<file path="src/rtl/nas_vid_capture.sv">
// nas_vid_capture: recovers line/frame timing from a composite sync signal
// and samples the dot stream into an (x, y, data) pixel strobe.
module nas_vid_capture #(
  parameter int HSYNC_MIN = 32,
  parameter int VSYNC_MIN = 1024,
  parameter int H_OFFSET  = 128,
  parameter int H_PIXELS  = 384,
  parameter int DOT_DIV   = 2
) (
  input  logic        clk,
  input  logic        rst,
  input  logic        vid_sync,
  input  logic        vid_data,
  output logic        pix_valid,
  output logic        pix_data,
  output logic [8:0]  pix_x,
  output logic [8:0]  pix_y,
  output logic        frame_start,
  output logic [15:0] frame_count,
  output logic        sync_err
);

  typedef enum logic [1:0] {IDLE, WAIT_H, OFFSET, ACTIVE} state_t;

  localparam logic [11:0] HS_TH    = 12'(HSYNC_MIN);
  localparam logic [11:0] VS_TH    = 12'(VSYNC_MIN);
  localparam logic [15:0] OFF_LAST = 16'(H_OFFSET - 1);
  localparam logic [7:0]  DIV_LAST = 8'(DOT_DIV - 1);
  localparam logic [8:0]  X_LAST   = 9'(H_PIXELS - 1);
  localparam logic [8:0]  Y_MAX    = 9'd511;

  state_t      state_q, state_d;
  logic        sync_q, data_q;
  logic [11:0] width_q;
  logic [15:0] off_q, off_d;
  logic [7:0]  div_q, div_d;
  logic [8:0]  x_q, x_d;
  logic [8:0]  line_q, line_d;
  logic        inc_q, inc_d;
  logic        pix_valid_q, pix_valid_d;
  logic        pix_data_q, pix_data_d;
  logic [8:0]  pix_x_q, pix_x_d;
  logic        frame_start_q, frame_start_d;
  logic [15:0] frame_count_q, frame_count_d;
  logic        err_q, err_d;

  logic sync_rise, sync_fall, is_vsync, is_hsync;

  // A non-zero width with sync back high marks the end of a pulse; a zero
  // width with sync low marks its first cycle.
  assign sync_rise = sync_q && (width_q != 12'd0);
  assign sync_fall = !sync_q && (width_q == 12'd0);
  assign is_vsync  = width_q >= VS_TH;
  assign is_hsync  = width_q >= HS_TH;

  // Input retiming; sync idles high so reset never fakes a pulse edge.
  always_ff @(posedge clk or posedge rst) begin
    if (rst) begin
      sync_q <= 1'b1;
      data_q <= 1'b0;
    end else begin
      sync_q <= vid_sync;
      data_q <= vid_data;
    end
  end

  // Saturating low-width counter, cleared while sync is high.
  always_ff @(posedge clk or posedge rst) begin
    if (rst) begin
      width_q <= 12'd0;
    end else if (sync_q) begin
      width_q <= 12'd0;
    end else if (width_q != 12'hFFF) begin
      width_q <= width_q + 12'd1;
    end
  end

  // Line/frame sequencing: pixel timing first, then abort and pulse
  // classification override it.
  always_comb begin
    state_d       = state_q;
    off_d         = off_q;
    div_d         = div_q;
    x_d           = x_q;
    line_d        = line_q;
    inc_d         = 1'b0;
    pix_valid_d   = 1'b0;
    pix_data_d    = pix_data_q;
    pix_x_d       = pix_x_q;
    frame_start_d = 1'b0;
    frame_count_d = frame_count_q;
    err_d         = err_q;

    // Line number advances one cycle after the last pixel so that pixel
    // still carries its own line index.
    if (inc_q && (line_q != Y_MAX)) line_d = line_q + 9'd1;

    case (state_q)
      OFFSET: begin
        if (off_q == OFF_LAST) begin
          state_d = ACTIVE;
          div_d   = 8'd0;
          x_d     = 9'd0;
        end else begin
          off_d = off_q + 16'd1;
        end
      end
      ACTIVE: begin
        if (div_q == DIV_LAST) begin
          div_d       = 8'd0;
          pix_valid_d = 1'b1;
          pix_data_d  = data_q;
          pix_x_d     = x_q;
          if (x_q == X_LAST) begin
            state_d = WAIT_H;
            inc_d   = 1'b1;
          end else begin
            x_d = x_q + 9'd1;
          end
        end else begin
          div_d = div_q + 8'd1;
        end
      end
      default: ;
    endcase

    // Sync dropping mid-line abandons the rest of the line.
    if (sync_fall && ((state_q == OFFSET) || (state_q == ACTIVE))) begin
      state_d     = WAIT_H;
      err_d       = 1'b1;
      pix_valid_d = 1'b0;
      pix_data_d  = pix_data_q;
      pix_x_d     = pix_x_q;
      inc_d       = 1'b0;
      line_d      = (line_q == Y_MAX) ? line_q : line_q + 9'd1;
    end

    if (sync_rise) begin
      if (is_vsync) begin
        state_d       = WAIT_H;
        frame_start_d = 1'b1;
        frame_count_d = frame_count_q + 16'd1;
        line_d        = 9'd0;
        inc_d         = 1'b0;
      end else if (is_hsync) begin
        if (state_q == WAIT_H) begin
          state_d = OFFSET;
          off_d   = 16'd0;
        end
      end else begin
        err_d = 1'b1;
      end
    end
  end

  // State and output registers.
  always_ff @(posedge clk or posedge rst) begin
    if (rst) begin
      state_q       <= IDLE;
      off_q         <= 16'd0;
      div_q         <= 8'd0;
      x_q           <= 9'd0;
      line_q        <= 9'd0;
      inc_q         <= 1'b0;
      pix_valid_q   <= 1'b0;
      pix_data_q    <= 1'b0;
      pix_x_q       <= 9'd0;
      frame_start_q <= 1'b0;
      frame_count_q <= 16'd0;
      err_q         <= 1'b0;
    end else begin
      state_q       <= state_d;
      off_q         <= off_d;
      div_q         <= div_d;
      x_q           <= x_d;
      line_q        <= line_d;
      inc_q         <= inc_d;
      pix_valid_q   <= pix_valid_d;
      pix_data_q    <= pix_data_d;
      pix_x_q       <= pix_x_d;
      frame_start_q <= frame_start_d;
      frame_count_q <= frame_count_d;
      err_q         <= err_d;
    end
  end

  assign pix_valid   = pix_valid_q;
  assign pix_data    = pix_data_q;
  assign pix_x       = pix_x_q;
  assign pix_y       = line_q;
  assign frame_start = frame_start_q;
  assign frame_count = frame_count_q;
  assign sync_err    = err_q;

endmodule

</file>
<file path="config.mk">
export PLATFORM = ihp-sg13g2
export DESIGN_NAME = nas_vid_capture
export DESIGN_NICKNAME = d
export VERILOG_FILES = /design/src/rtl/nas_vid_capture.sv
export SDC_FILE = /design/constraint.sdc
export NUM_CORES = 1
export LEC_CHECK = 0
export BUFFER_PORTS_ARGS = -buffer_cell sg13g2_buf_4
export CORE_MARGIN = 22
export CORE_UTILIZATION = 45
export DETAILED_ROUTE_END_ITERATION = 8
export GPL_ROUTABILITY_DRIVEN = 0
export PLACE_DENSITY_LB_ADDON = 0.25
export SKIP_CTS_REPAIR_TIMING = 1
export SLEW_MARGIN = 20
export SYNTH_ARGS = -nofsm -noshare
export SYNTH_HDL_FRONTEND = slang
export SYNTH_SLANG_ARGS = --single-unit
</file>
<file path="constraint.sdc">
create_clock -name clk -period 2.8 [get_ports clk]
set_clock_uncertainty 0.1 [all_clocks]
set_input_delay 0.28 -clock clk [delete_from_list [all_inputs] [get_ports clk]]
set_output_delay 0.28 -clock clk [all_outputs]
set_load 0.01 [all_outputs]
</file>
==> run_results.csv, run 1 <==
group,metric,value,unit
power_and_ir_drop,powerDensity,284.4,nW/um^2
final_layout,regArea,4311,sq um
floorplanning,rows,34,
timing,finalSetupViolCount,0,
grt,grt_pass1_wl,19530,um
drt,vias,3122,
final_layout,fillCellCount,914,
power_and_ir_drop,switchingPower,332.6,uW
placed_design,io_buffers,41,
yosys,syn_nets,417,
drt,route.detailed.drc,0,
floorplanning,io_pins,42,
final_layout,drive_gt1_frac,0.1362,
yosys,synthCells,413,
drt,first_iter_violations,92,
grt,grt-ovfl-total,0,
yosys,yosysSeqAreaShare,0.5645,
grt,antenna_found_initial,0,
flow_run,cap_violations,0,
floorplanning,die_y,174.3,um
power_and_ir_drop,intPower,2147,uW
final_layout,area_growth_syn_to_layout,14.21,%
power_and_ir_drop,swShare,0.1341,
critical_path,crit_path_max_incr_delay,0.44,ns
critical_path,start_kind,"register",
yosys,yosys.cell_types.count,33,
floorplanning,nWellTaps,0,
clock_tree,cts_buffer_depth,2,
clock_tree,htreeDepth,4,
yosys,yosysTopAreaCell,"dfrbpq_1",
worst_hold_path,hold_class,"primary input to async pin",
power_and_ir_drop,max-vdd-ir-drop,4947,uV
grt,track_usage,0.05452,
yosys,synthFlopType,"dfrbpq_1",
timing,rsz0062_at_grt,"no",
timing,tightest_slew,0.4859,ns
power_and_ir_drop,p_seq_frac,0.686,
timing,drv_fanout,1,
power_and_ir_drop,leakage,0.5510,uW
clock_tree,cts_buffers,17,
timing,finalHoldViolations,0,
floorplanning,start_util,0.4568,
critical_path,crit_family,"compound AO/OA/AOI/OAI gates",
final_layout,antennaDiodeCount,0,
grt,grt_pass1_vias,3222,
floorplanning,die-area,30370,sq um
yosys,synth_seq_cells,88,
critical_path,path_buf_inv,1,
yosys,synth_area,7637,sq um
placed_design,dp_hpwl,8853,um
grt,grt_max_degree,17,
timing,period_needed,1.702,ns
clock_tree,cts_tree,"built",
final_layout,multiInputGateArea,3061,sq um
power_and_ir_drop,power,2481,uW
floorplanning,core-area,16720,sq um
drt,wl_per_cell,23.78,um
critical_path,cp_cell_sequence,"nor3_1, nand4_1, o21ai_1, buf_1, mux2_1",
clock_tree,cts_root_buffer,"buf_4",
yosys,synth_top_cells_by_count,"dfrbpq_1 (88), nor2_1 (41), nand2_1 (28), nand3_1 (28)",
timing,finalCritPeriodShare,0.6080,
timing,drv_slew,0,
critical_path,worstPathArrival,1.82,ns
clock_tree,clkTransAtPathRegs,0.03,ns
drt,drt_pass1_iterations,4,
yosys,ys_top_cells_by_area,"dfrbpq_1 (56%), nor2_1 (3.9%), xnor2_1 (3.8%)",
clock_tree,clkLatencyLatePin,0.33,ns
yosys,synth_top_area_frac,0.5645,
power_and_ir_drop,p_comb_frac,0.012,
drt,avgViaCountPerCell,6.346,
yosys,synth.most_common_cell,"dfrbpq_1",
drt,routed_wirelength,11700,um
floorplanning,die_width,174.3,um
critical_path,cp_max_fo,7,
timing,max-slew-margin-rel,0.8062,
yosys,syn_avg_cell_area,18.49,sq um
clock_tree,clock_sinks,88,
timing,tns,0,ns
status,violations,"fanout limit",
critical_path,crit_path_end_kind,"register",
critical_path,worstSetupPathType,"register to register",
critical_path,cp_slowest_cell,"o21ai_1",
final_layout,nets,490,
yosys,yosys_warnings,1,
drt,ant_nets,0,
timing,fmax,0.5874,GHz
status,outcome,"finished, violations left",
power_and_ir_drop,pwr-share-clk,0.301,
critical_path,cp.required,2.92,ns
==> registers in the layout, summed over array words and instances (netlist names), 2 cells and up <==
register,flops
width_q,12
state_q,2
frame_count,16
off_q,16
pix_y,9
div_q,8
pix_x,9
x_q,9
==> final timing paths <==
kind	from	to	slack [ns]	cells after the start
min in group clk	frame_count[15]	frame_count[15]	0.18	1
max	width_q[2]	pix_x[1]	1.10	5
min reg2reg	frame_count[15]	frame_count[15]	0.18	1
max in group asynchronous	rst	frame_count[1]	1.72	5
max reg2reg	width_q[2]	pix_x[1]	1.10	5
min	rst	off_q[5]	0.17	2
==> logic make-up (layout without fill, tap and decap cells) <==
kind of cell | after synthesis | count (layout) | share of synthesized area
AND/OR/NAND/NOR | 187 | 187 | 0.2314
multiplexers | 12 | 12 | 0.02851
buffers and inverters | 34 | 113 | 0.03469
AO/OA/AOI/OAI | 54 | 54 | 0.06865
flip-flops | 88 | 88 | 0.5645
XOR/XNOR | 38 | 38 | 0.07223
==> per-layer routing <==
| metal | GRT usage | routed length, um | vias to the layer above | share of wire |
|---|---|---|---|---|
| Metal1 | - | - | 1665 | - |
| Metal3 | 0.08203 | 4936 | 24 | 0.42 |
| Metal4 | 0 | 81 | 0 | 0.0069 |
| Metal2 | 0.1435 | 6683 | 1433 | 0.57 |
| Metal5 | 0 | 0 | - | 0 |
==> metrics by stage <==
step / setup slack (ns) / instances / util / instance area, sq um / hold WS, ns
after floorplan: 0.6907 / 413 / - / 7637 / 0.1704
final: 1.098 / 492 / 0.5217 / 8722 / 0.1650
after global routing: 0.9243 / 492 / 0.5217 / 8722 / 0.1672
after detailed placement: 1.064 / 465 / 0.4937 / 8254 / 0.1784
after global placement: 1.100 / 465 / 0.4937 / 8254 / 0.1773
after CTS: 1.053 / 490 / 0.5198 / 8689 / -0.07981
==> layout by cell type, fill, tap and decap left out, drive strengths merged, types with 20 or more instances in the layout <==
cell type and n:
inv 31, nor2 42, nor3 21, nand2 28, nand3 28, dfrbpq 88, buf 80, o21ai 23
a21oi 22, xnor2 20
==> power by group through the flow <==
stage	clock [uW]	combinational, uW	sequential [uW]
3_3_place_gp	0	29.0	1720
5_1_grt	817	34.1	1700
3_5_place_dp	0	29.2	1720
2_1_floorplan	0	17.0	1720
4_1_cts	767	29.4	1700
6_report	748	30.4	1700
==> area by class of cell <==
| cell class | count | share of cell area |
|---|---|---|
| Multi-Input combinational cell | 291 | 0.3509 |
| Sequential cell | 88 | 0.4943 |
| Clock buffer | 17 | 0.04493 |
| Clock inverter | 8 | 0.004993 |
| Timing Repair Buffer | 65 | 0.09049 |
| Inverter | 23 | 0.01435 |
(Power assumes the default switching activity.)
==> run 2: changes to the inputs <==
==> constraint.sdc (replaced) <==
create_clock -name clk -period 1.62 [get_ports clk]
set_clock_uncertainty 0.1 [all_clocks]
set_input_delay 0.162 -clock clk [delete_from_list [all_inputs] [get_ports clk]]
set_output_delay 0.162 -clock clk [all_outputs]
set_load 0.01 [all_outputs]
==> run 2 against run 1 <==
The flow still finishes with violations (fanout limit); core utilization is 0.76 points higher; non-clock buffer count is 14 higher; routed wire length is 5.6% higher; clock-buffer cell count stayed put; highest routed layer unchanged; combinational power is 86% higher; sequential share of layout area is 0.71 points lower; final area is 1.5% higher; total power is 74% higher; final cell count is 2.8% higher.
==> run_results.csv, run 2 (synthesis gave the netlist of run 1 again) <==
group,metric,value,unit
status,outcome,"finished, violations left",
status,violations,"fanout limit",
critical_path,worstPathArrival,1.63,ns
final_layout,antennaDiodeCount,0,
final_layout,area_growth_syn_to_layout,15.87,%
timing,tns,0,ns
floorplanning,die_width,174.3,um
timing,hold_slack,0.1006,ns
final_layout,fillCellCount,903,
drt,vias,3217,
floorplanning,core-area,16720,sq um
timing,drv_fanout,1,
drt,first_iter_violations,130,
timing,max-slew-margin-rel,0.8653,
clock_tree,cts_buffer_depth,2,
grt,grt-busiest-layer,"Metal2",
placed_design,dp_hpwl,9263,um
clock_tree,clock_sinks,88,
floorplanning,io_pins,42,
worst_hold_path,hold_class,"primary input to async pin",
timing,finalSetupViolCount,0,
critical_path,crit_path_end_kind,"register",
clock_tree,clkLatencyLatePin,0.34,ns
grt,track_usage,0.05685,
critical_path,path_buf_inv,3,
clock_tree,htreeDepth,4,
clock_tree,clkTransAtPathRegs,0.04,ns
drt,metal4_length,116,um
drt,drt-metal2-wl,6941,um
drt,drt_pass1_iterations,4,
drt,avgViaCountPerCell,6.358,
critical_path,crit_family,"buffers and inverters",
drt,route.detailed.drc,0,
critical_path,cp_max_fo,8,
drt,routed_wirelength,12360,um
critical_path,r2r_slack,0.11,ns
final_layout,layout_commonest_cell,"dfrbpq_1",
drt,wl_per_cell,24.42,um
floorplanning,die_y,174.3,um
final_layout,mostFrequentLayoutCells,"dfrbpq_1 (88), buf_4 (42), nor2_1 (41), inv_1 (30), buf_1 (30)",
drt,ant_nets,0,
final_layout,drive_gt1_frac,0.1443,
drt,route.metal3.wl,5298,um
floorplanning,nWellTaps,0,
timing,tightest_slew,0.3377,ns
timing,drv_slew,0,
floorplanning,start_util,0.4568,
clock_tree,cts_buffers,17,
floorplanning,die-area,30370,sq um
grt,use_metal2,0.1445,
timing,finalHoldViolations,0,
floorplanning,rows,34,
grt,grt_use_metal3,0.08939,
timing,finalCritPeriodShare,0.9296,
timing,period_needed,1.506,ns
critical_path,crit_top_cell,"buf_2",
timing,rsz0062_at_grt,"no",
critical_path,crit_path_max_incr_delay,0.23,ns
grt,grt_max_degree,17,
grt,grt_pass1_wl,20270,um
critical_path,cp_cell_sequence,"nor3_1, nand4_1, buf_2, o21ai_1, buf_8, buf_2, mux2_1",
power_and_ir_drop,leakage,0.5435,uW
clock_tree,cts_root_buffer,"buf_4",
grt,antenna_found_initial,0,
grt,use_metal4,0,
grt,grt-ovfl-total,0,
flow_run,cap_violations,0,
power_and_ir_drop,max-vdd-ir-drop,3186,uV
final_layout,nets,504,
grt,grt_pass1_vias,3286,
critical_path,cp.required,1.74,ns
critical_path,cp_slowest_cell,"nor3_1",
placed_design,io_buffers,41,
clock_tree,cts_tree,"built",
critical_path,worstSetupPathType,"register to register",
power_and_ir_drop,powerDensity,486.7,nW/um^2
final_layout,regArea,4311,sq um
critical_path,start_kind,"register",
timing,fmax,0.6640,GHz
final_layout,multiInputGateArea,3061,sq um
==> run 2: layer usage <==
layer / share of wire / vias to the layer above
Metal2: 0.56 / 1487
Metal4: 0.0094 / 0
Metal1: - / 1696
Metal3: 0.43 / 34
Metal5: 0 / -
==> run 2: cell type report <==
cell class,count,share of cell area
clock buffers,17,0.04429
flip-flops and latches,88,0.4872
inverters,23,0.01435
repair buffers,79,0.1033
clock inverters,8,0.004921
multi-input cells,291,0.3459
==> run 2: worst reg2reg max path, stage by stage, from the launching register on <==
cell      delay [ns]
dfrbpq_1        0.20
nor3_1          0.23
nand4_1         0.14
buf_2           0.12
o21ai_1         0.16
buf_8           0.13
buf_2           0.13
mux2_1          0.18
==> run 2: metrics by stage <==
| step | worst slack [ns] | util | total power, uW | cells | instance area, sq um |
|---|---|---|---|---|---|
| floorplan | 0.3112 | - | 3003 | 413 | 7639 |
| global placement | 0.09385 | 0.5008 | 3026 | 478 | 8372 |
| detailed placement | 0.08337 | 0.5008 | 3028 | 478 | 8372 |
| CTS | 0.07353 | 0.5268 | 4328 | 503 | 8807 |
| global route | 0.02522 | 0.5293 | 4432 | 506 | 8849 |
| finish | 0.1140 | 0.5293 | 4307 | 506 | 8849 |
==> run 2: final timing paths <==
kind,from,endpoint,depth (start not counted)
hold reg to reg,pix_x[2],pix_x[2],2
setup reg to reg,width_q[2],pix_x[3],7
min in group clk,pix_x[2],pix_x[2],2
max in group asynchronous,rst,pix_x[4],4
setup / recovery,width_q[2],pix_x[3],7
hold / removal,rst,frame_count[0],3
==> run 2: report_power, final <==
group          switching (uW)  internal [uW]
clock network             548            760
logic                    39.1           17.4
registers                5.12           2940
total                     592           3710
==> run 3: changes to the inputs <==
--- a/config.mk
+++ b/config.mk
@@ -5,10 +5,10 @@
 export SDC_FILE = /design/constraint.sdc
 export NUM_CORES = 1
 export LEC_CHECK = 0
-export BUFFER_PORTS_ARGS = -buffer_cell sg13g2_buf_4
 export CORE_MARGIN = 22
 export CORE_UTILIZATION = 45
 export DETAILED_ROUTE_END_ITERATION = 8
+export DONT_BUFFER_PORTS = 1
 export GPL_ROUTABILITY_DRIVEN = 0
 export PLACE_DENSITY_LB_ADDON = 0.25
 export SKIP_CTS_REPAIR_TIMING = 1
==> run 3 against run 2 <==
The flow still finishes with violations (fanout limit); global-route usage decreased by 0.32 points; worst setup slack better by 0.065 ns; sequential share of layout area increased by 3.6 points; core utilization down 3.7 points; sequential cell count stayed put; via count shrank 5.9%; worst hold slack improved by 0.022 ns; fmax grew 4.5%; register-to-register slack better by 0.07 ns; final area down 6.9%; combinational power is 9.5% lower; largest power group unchanged.
==> run_results.csv, run 3 (synthesis gave the netlist of run 1 again) <==
group,metric,value,unit
timing,finalSetupViolCount,0,
grt,grt_pass1_vias,3106,
worst_hold_path,hold_start,"vid_data",
placed_design,dp_hpwl,8872,um
floorplanning,io_pins,42,
drt,first_iter_violations,139,
final_layout,mostFrequentLayoutCells,"dfrbpq_1 (88), nor2_1 (41), inv_1 (30)",
timing,finalHoldViolations,0,
clock_tree,htreeDepth,4,
critical_path,worstPathArrival,1.55,ns
timing,finalCritPeriodShare,0.8894,
final_layout,final_cells,462,
clock_tree,cts_buffer_depth,2,
grt,antenna_found_initial,0,
floorplanning,die-area,30370,sq um
drt,route.detailed.drc,0,
timing,rsz0062_at_grt,"no",
drt,metal4_length,60,um
clock_tree,clock_sinks,88,
clock_tree,clkLatencyLatePin,0.33,ns
drt,route.metal3.wl,5029,um
critical_path,cp_max_fo,6,
critical_path,worstRegToRegCells,6,
critical_path,crit_path_max_incr_delay,0.25,ns
clock_tree,cts_root_buffer,"buf_4",
drt,ant_nets,0,
critical_path,r2r_slack,0.18,ns
grt,grt_pass1_wl,19120,um
timing,drv_fanout,1,
power_and_ir_drop,power,4291,uW
timing,tightest_slew,0.3111,ns
critical_path,cp_cell_sequence,"nor3_1, and4_1, a21o_1, buf_1, nand4_1, a21oi_1",
placed_design,dpl.cell_count,434,
status,outcome,"finished, violations left",
power_and_ir_drop,max-vdd-ir-drop,8485,uV
critical_path,worstSetupPathType,"register to register",
timing,drv_slew,0,
worst_hold_path,hold_class,"primary input to register",
placed_design,io_buffers,0,
critical_path,cp.required,1.72,ns
final_layout,antennaDiodeCount,0,
final_layout,fin_util,0.4927,
grt,track_usage,0.05365,
drt,drt-metal2-wl,6565,um
grt,grt-ovfl-total,0,
flow_run,cap_violations,0,
grt,grt_max_degree,17,
drt,drt_pass1_iterations,4,
clock_tree,cts_buffers,17,
floorplanning,start_util,0.4568,
drt,vias,3027,
drt,routed_wirelength,11650,um
final_layout,drive_gt1_frac,0.06494,
floorplanning,nWellTaps,0,
final_layout,layout_commonest_cell,"dfrbpq_1",
power_and_ir_drop,leakage,0.5678,uW
critical_path,r2r-end,"pix_y[8]",
timing,max-slew-margin-rel,0.8759,
status,violations,"fanout limit",
floorplanning,die_width,174.3,um
timing,fmax,0.6940,GHz
final_layout,area_growth_syn_to_layout,7.864,%
floorplanning,rows,34,
critical_path,crit_path_end_kind,"register",
floorplanning,die_y,174.3,um
timing,hold_slack,0.1221,ns
final_layout,nets,460,
timing,period_needed,1.441,ns
clock_tree,cts_tree,"built",
power_and_ir_drop,powerDensity,521.0,nW/um^2
drt,wl_per_cell,25.23,um
critical_path,cp_slowest_cell,"and4_1",
floorplanning,core-area,16720,sq um
clock_tree,clkTransAtPathRegs,0.03,ns
timing,tns,0,ns
critical_path,start_kind,"register",
worst_hold_path,hold_path_end,"data_q",
drt,avgViaCountPerCell,6.552,
critical_path,reg2reg_from,"width_q[2]",
worst_hold_path,hold_depth,1,
==> run 3: worst max path at each step <==
stage	to	start	cells past startpoint	slack [ns]
3_5_place_dp	pix_x[6]	width_q[6]	6	0.17
5_1_grt	off_q[3]	off_q[10]	6	0.07
2_1_floorplan	off_q[15]	state_q[0]	6	0.31
4_1_cts	pix_x[7]	width_q[6]	6	0.17
3_3_place_gp	pix_x[7]	width_q[6]	6	0.20
6_report	pix_y[8]	width_q[2]	6	0.18
==> run 3: per-layer routing <==
layer,vias to the layer above,part of all wire,global-route usage
Metal1,1612,-,-
Metal2,1394,0.56,0.1375
Metal3,21,0.43,0.08350
Metal4,0,0.0051,0
Metal5,-,0,0
==> run 3: final cells by class <==
| class | count | area [sq um] |
|---|---|---|
| repair buffers | 35 | 303.0 |
| clock inverters | 8 | 43.55 |
| flip-flops and latches | 88 | 4311 |
| clock buffers | 17 | 391.9 |
| multi-input cells | 291 | 3061 |
| inverters | 23 | 127.0 |
| fillers | 941 | 8481 |
==> run 3: critical path: cells and delay by family, from the launching register on <==
kind | cells | cell delay (ns)
DFF | 1 | 0.21
AOI/OAI and AO/OA | 2 | 0.29
buffers and inverters | 1 | 0.14
and+or+nand+nor | 3 | 0.57
==> run 3: power by group <==
part           internal [uW]  total [uW]  switching (uW)
combinational           14.3        51.2            36.8
clock                    759        1300             539
sequential              2940        2940            5.21
==> run 3: through the flow <==
| stage | worst slack [ns] | cell area [sq um] |
|---|---|---|
| 3_3_place_gp | 0.2027 | 7753 |
| 3_5_place_dp | 0.1694 | 7753 |
| 4_1_cts | 0.1694 | 8188 |
| 5_1_grt | 0.06607 | 8237 |
| 6_report | 0.1791 | 8237 |
| 2_1_floorplan | 0.3112 | 7639 |
